==> src/rtl/serial_addsub.sv <==
// Bit-serial adder/subtractor: one full-adder cell and a registered
// carry, LSB first, WIDTH cycles per operation plus one DONE cycle.
module serial_addsub #(
  parameter int WIDTH = 8
) (
  input  logic             clk,
  input  logic             rst_n,
  input  logic             start,
  input  logic             sub,
  input  logic [WIDTH-1:0] a,
  input  logic [WIDTH-1:0] b,
  input  logic             cin,
  output logic             busy,
  output logic             done,
  output logic [WIDTH-1:0] sum,
  output logic             cout,
  output logic             ovf
);

  localparam int CW = $clog2(WIDTH + 1);

  typedef enum logic [1:0] {
    IDLE,
    RUN,
    DONE
  } state_e;

  state_e           state_q;
  logic [WIDTH-1:0] a_q;
  logic [WIDTH-1:0] b_q;
  logic [WIDTH-1:0] res_q;
  logic [WIDTH-1:0] sum_q;
  logic [CW-1:0]    cnt_q;
  logic             c_q;
  logic             cout_q;
  logic             ovf_q;
  logic             busy_q;
  logic             done_q;

  logic             a_bit;
  logic             b_bit;
  logic             s_bit;
  logic             c_d;
  logic             last;
  logic [WIDTH-1:0] res_d;

  // Operands shift right, so the live bit is always at position 0.
  always_comb begin
    a_bit = a_q[0];
    b_bit = b_q[0];
    s_bit = a_bit ^ b_bit ^ c_q;
    c_d   = (a_bit & b_bit) | (c_q & (a_bit ^ b_bit));
    res_d = res_q | (WIDTH'(s_bit) << cnt_q);
    last  = (cnt_q == CW'(WIDTH - 1));
  end

  always_ff @(posedge clk or negedge rst_n) begin
    if (!rst_n) begin
      state_q <= IDLE;
      a_q     <= '0;
      b_q     <= '0;
      res_q   <= '0;
      sum_q   <= '0;
      cnt_q   <= '0;
      c_q     <= 1'b0;
      cout_q  <= 1'b0;
      ovf_q   <= 1'b0;
      busy_q  <= 1'b0;
      done_q  <= 1'b0;
    end else begin
      unique case (state_q)
        IDLE: begin
          if (start) begin
            a_q     <= a;
            b_q     <= b ^ {WIDTH{sub}};
            c_q     <= sub | cin;
            cnt_q   <= '0;
            res_q   <= '0;
            busy_q  <= 1'b1;
            state_q <= RUN;
          end
        end
        RUN: begin
          a_q   <= a_q >> 1;
          b_q   <= b_q >> 1;
          c_q   <= c_d;
          res_q <= res_d;
          cnt_q <= cnt_q + CW'(1);
          if (last) begin
            sum_q   <= res_d;
            cout_q  <= c_d;
            ovf_q   <= c_q ^ c_d;
            busy_q  <= 1'b0;
            done_q  <= 1'b1;
            state_q <= DONE;
          end
        end
        DONE: begin
          done_q  <= 1'b0;
          state_q <= IDLE;
        end
        default: begin
          busy_q  <= 1'b0;
          done_q  <= 1'b0;
          state_q <= IDLE;
        end
      endcase
    end
  end

  assign busy = busy_q;
  assign done = done_q;
  assign sum  = sum_q;
  assign cout = cout_q;
  assign ovf  = ovf_q;

endmodule

==> config.mk <==
export PLATFORM = asap7
export DESIGN_NAME = serial_addsub
export DESIGN_NICKNAME = d
export VERILOG_FILES = /design/src/rtl/serial_addsub.sv
export SDC_FILE = /design/constraint.sdc
export NUM_CORES = 1
export LEC_CHECK = 0
export BUFFER_PORTS_ARGS = -buffer_cell BUFx2_ASAP7_75t_R
export CAP_MARGIN = 40
export CORE_MARGIN = 1
export CORE_UTILIZATION = 38
export CORNER = BC
export DETAILED_ROUTE_END_ITERATION = 10
export SLEW_MARGIN = 20
export SYNTH_ARGS = -nofsm -noshare
export SYNTH_HDL_FRONTEND = slang
export SYNTH_SLANG_ARGS = --single-unit
==> constraint.sdc <==
# times in ps, capacitances in fF
create_clock -name clk -period 190 [get_ports clk]
set_clock_uncertainty 20 [all_clocks]
set_input_delay 9.5 -clock clk [delete_from_list [all_inputs] [get_ports clk]]
set_output_delay 9.5 -clock clk [all_outputs]
set_load 2 [all_outputs]
==> metrics.txt <==
status complete, but fails checks; violated checks negative setup slack; Setup TNS -69.9 ps; worst endpoint data arrival time about 210 ps; WL/cell 1.37 um; largest area contributor in the netlist DFFASRHQNx1; All-Layer GR Usage under 10%; pre-CTS WS -15.0 ps; Crit. End Element flip-flop; Mean Syn Cell Area about 0.15 um2; Mapped Cells about 210; Ports 33; CP Launch Type flip-flop; post-route setup slack -16.2 ps; fin crit share 109%; fmax 4.85 GHz; top cells by area, synth DFFASRHQNx1, INVx1, OA21x2; Die ar. between 100 and 150 um2; worst slew pin tran 143 ps; synthesized area approximately 32 um2; final instance area 42.5 um2; DIE WIDTH between 10 and 15 um; CP peak stage delay about 53 ps; CTS H-tree lvls 2; Clock Path Buffers 2; vias in the first global route around 2,200; sequential fraction of the synthesis area approximately half; # port buffers 32; Worst Hold Slack 2.97 ps; total CTS buffers 5; worst r2r dst res_q[4]$_DFFE_PN0P_; via count roughly 2,300; Vias/cell 5.55; Distinct cells, synth 29; worst hold path startpoint a[7]; Final Hold Fails 0; Nets about 370; commonest non-fill, non-tap cell in the layout BUFx2; Num Clock Sinks 43; DRC Markers 0; Slew headroom between 50% and 60%; Root Driver BUFx2; Worst Path Max Fanout 4; Final Wtd Congestion 0.509; R2R depth 5; fin. max-slew vios 0; Starting Density between 30 and 40%; CP max-delay cell DFFASRHQNx1; static leakage ~20 nW; type of the worst setup path reg -> reg; Layout fillers roughly 420; Worst-path clk slew around 30 ps; critical-path cell list FAx1 -> BUFx3 -> AND3x4 -> AND4x2 -> AO21x1; fraction of layout cells with a size suffix above 1 44.5%; most frequent cells in the layout BUFx2, INVx1, DFFASRHQNx1, TIEHIx1, AO21x1; post-route ant nets 0; M4 usage 2.42%; grt peak-use layer M2; drt pass-1 iters 4; Hold Path Class in -> reg; core area slightly above 80 um2; worst reg-to-reg setup slack -16 ps; Req. time, crit path 196 ps; num rows 33; first-pass GRT wire length between 900 and 1000 um; pwr dens 40,900 mW/mm2; global routing usage on M2 between 10% and 20%; HPWL Detailed 377 um; Endpoint, Worst Hold a_q[7]$_DFFE_PN0P_; Yosys warning count 1; reg2reg start c_q$_DFFE_PN0P_; Clock Latency Late Sink around 40 ps; Final Setup Violations 6; register area 16.3 um2; hold depth 7; CTS tree done; Max VDD drop about 0.009 V; number of max-cap violations 0; Tmin final 206 ps; Yosys reg bits 43; Area growth syn-to-layout 34.1%; DRT iter0 DRCs 58; Yosys top cell area share 51.4%; die extent in y ~11 um; routing usage on M3 between 10% and 20%; unrepaired setup endpoints after global routing yes; multi-input logic area 12.5 um2; drt total wl 563 um; Post-DP Area roughly 38 um2; largest net degree at the start of global routing between 40 and 50; diode count 0; total grt overflow 0
-- worst max-delay path: cells and delay by family (launching register included) --
kind	cells	cell delay, ps
AND/OR/NAND/NOR	2	46
buffers and inverters	1	20
AO/OA/AOI/OAI	1	12
flip-flops	1	53
adder cells (fa/ha/maj)	1	43
-- worst max-delay path by stage --
stage / startpoint / depth (start not counted) / endpoint / slack (ps)
floorplan: c_q$_DFFE_PN0P_ / 4 / res_q[0]$_DFFE_PN0P_ / -8
global placement: b_q[0]$_DFFE_PN0P_ / 4 / res_q[4]$_DFFE_PN0P_ / -12
detailed placement: b_q[0]$_DFFE_PN0P_ / 4 / res_q[0]$_DFFE_PN0P_ / -15
CTS: c_q$_DFFE_PN0P_ / 5 / res_q[4]$_DFFE_PN0P_ / -16
global route: c_q$_DFFE_PN0P_ / 5 / res_q[0]$_DFFE_PN0P_ / -24
finish: c_q$_DFFE_PN0P_ / 5 / res_q[4]$_DFFE_PN0P_ / -16
-- synthesized netlist by cell type --
library cell and instances:
AO22x1 5, NAND2x1 8, AND4x1 2, OR3x1 3, OR2x2 2, BUFx6f 2, TIEHIx1 1, NOR2x1 10
OA21x2 18, OA211x2 2, AND3x1 11, AO21x1 19, OR3x2 1, OAI22x1 1, BUFx12f 1, AO32x1 2
BUFx2 7, FAx1 1, DFFASRHQNx1 43, AND4x2 2, OR4x1 3, OAI21x1 2, XNOR2x2 9, INVx2 1
BUFx3 3, INVx1 43, OR4x2 1, OA222x2 7, AND2x2 3
-- metal layers --
metal / routed length [um] / part of all wire, % / vias to the layer above
M1: - / - / 915
M2: 220 / 39 / 1254
M3: 287 / 51 / 88
M4: 43 / 7.6 / 17
M5: 12 / 2.1 / 0
M6: 0 / 0 / 0
M7: 0 / 0 / -
-- cell type report --
class / instances / area share, %
flip-flops and latches: 43 / 38.4
inverters: 44 / 4.60
tie cells: 43 / 4.43
clock buffers: 8 / 1.85
multi-input cells: 112 / 29.4
repair buffers: 94 / 16.8
well taps: 66 / 4.53
-- stage by stage --
stage | util (%) | std cells | power (mW)
6_report | 52.6 | 410 | 1.74
5_1_grt | 52.6 | 410 | 1.81
4_1_cts | 52.5 | 410 | 1.75
3_5_place_dp | 46.7 | 352 | 1.48
3_3_place_gp | 46.7 | 352 | 1.48
2_1_floorplan | - | 255 | 1.34
-- what timing repair did --
item,4_1_cts,5_1_grt
setup endpoints to repair,6,8
hold endpoints to repair,60,0
hold buffers,49,0
pin swaps,3,0
gates resized for setup,3,1
setup buffers,1,0
-- report_power, final --
part | leakage (nW) | switching, mW | internal, mW
clock network | 0.565 | 0.107 | 0.0896
registers | 4.86 | 0.0888 | 0.537
logic | 15.0 | 0.425 | 0.491
-- cells by family (layout without fill, tap and decap cells) --
kind of cell	after synthesis	count (layout)	synth area share, %
adder cells (fa/ha/maj)	1	1	0.644
buffers and inverters	57	146	10.3
AND/OR/NAND/NOR	46	46	13.3
XOR/XNOR	9	9	4.56
flip-flops	43	43	51.4
AO/OA/AOI/OAI	56	56	19.7
other	1	43	0.138
-- flip-flops by register name (all words and copies together), names as in the netlist, 2 cells and up --
signal / flops
res_q: 8
a_q: 8
cnt_q: 4
b_q: 8
sum: 8
state_q: 2
Power figures use the tool's default switching activity.
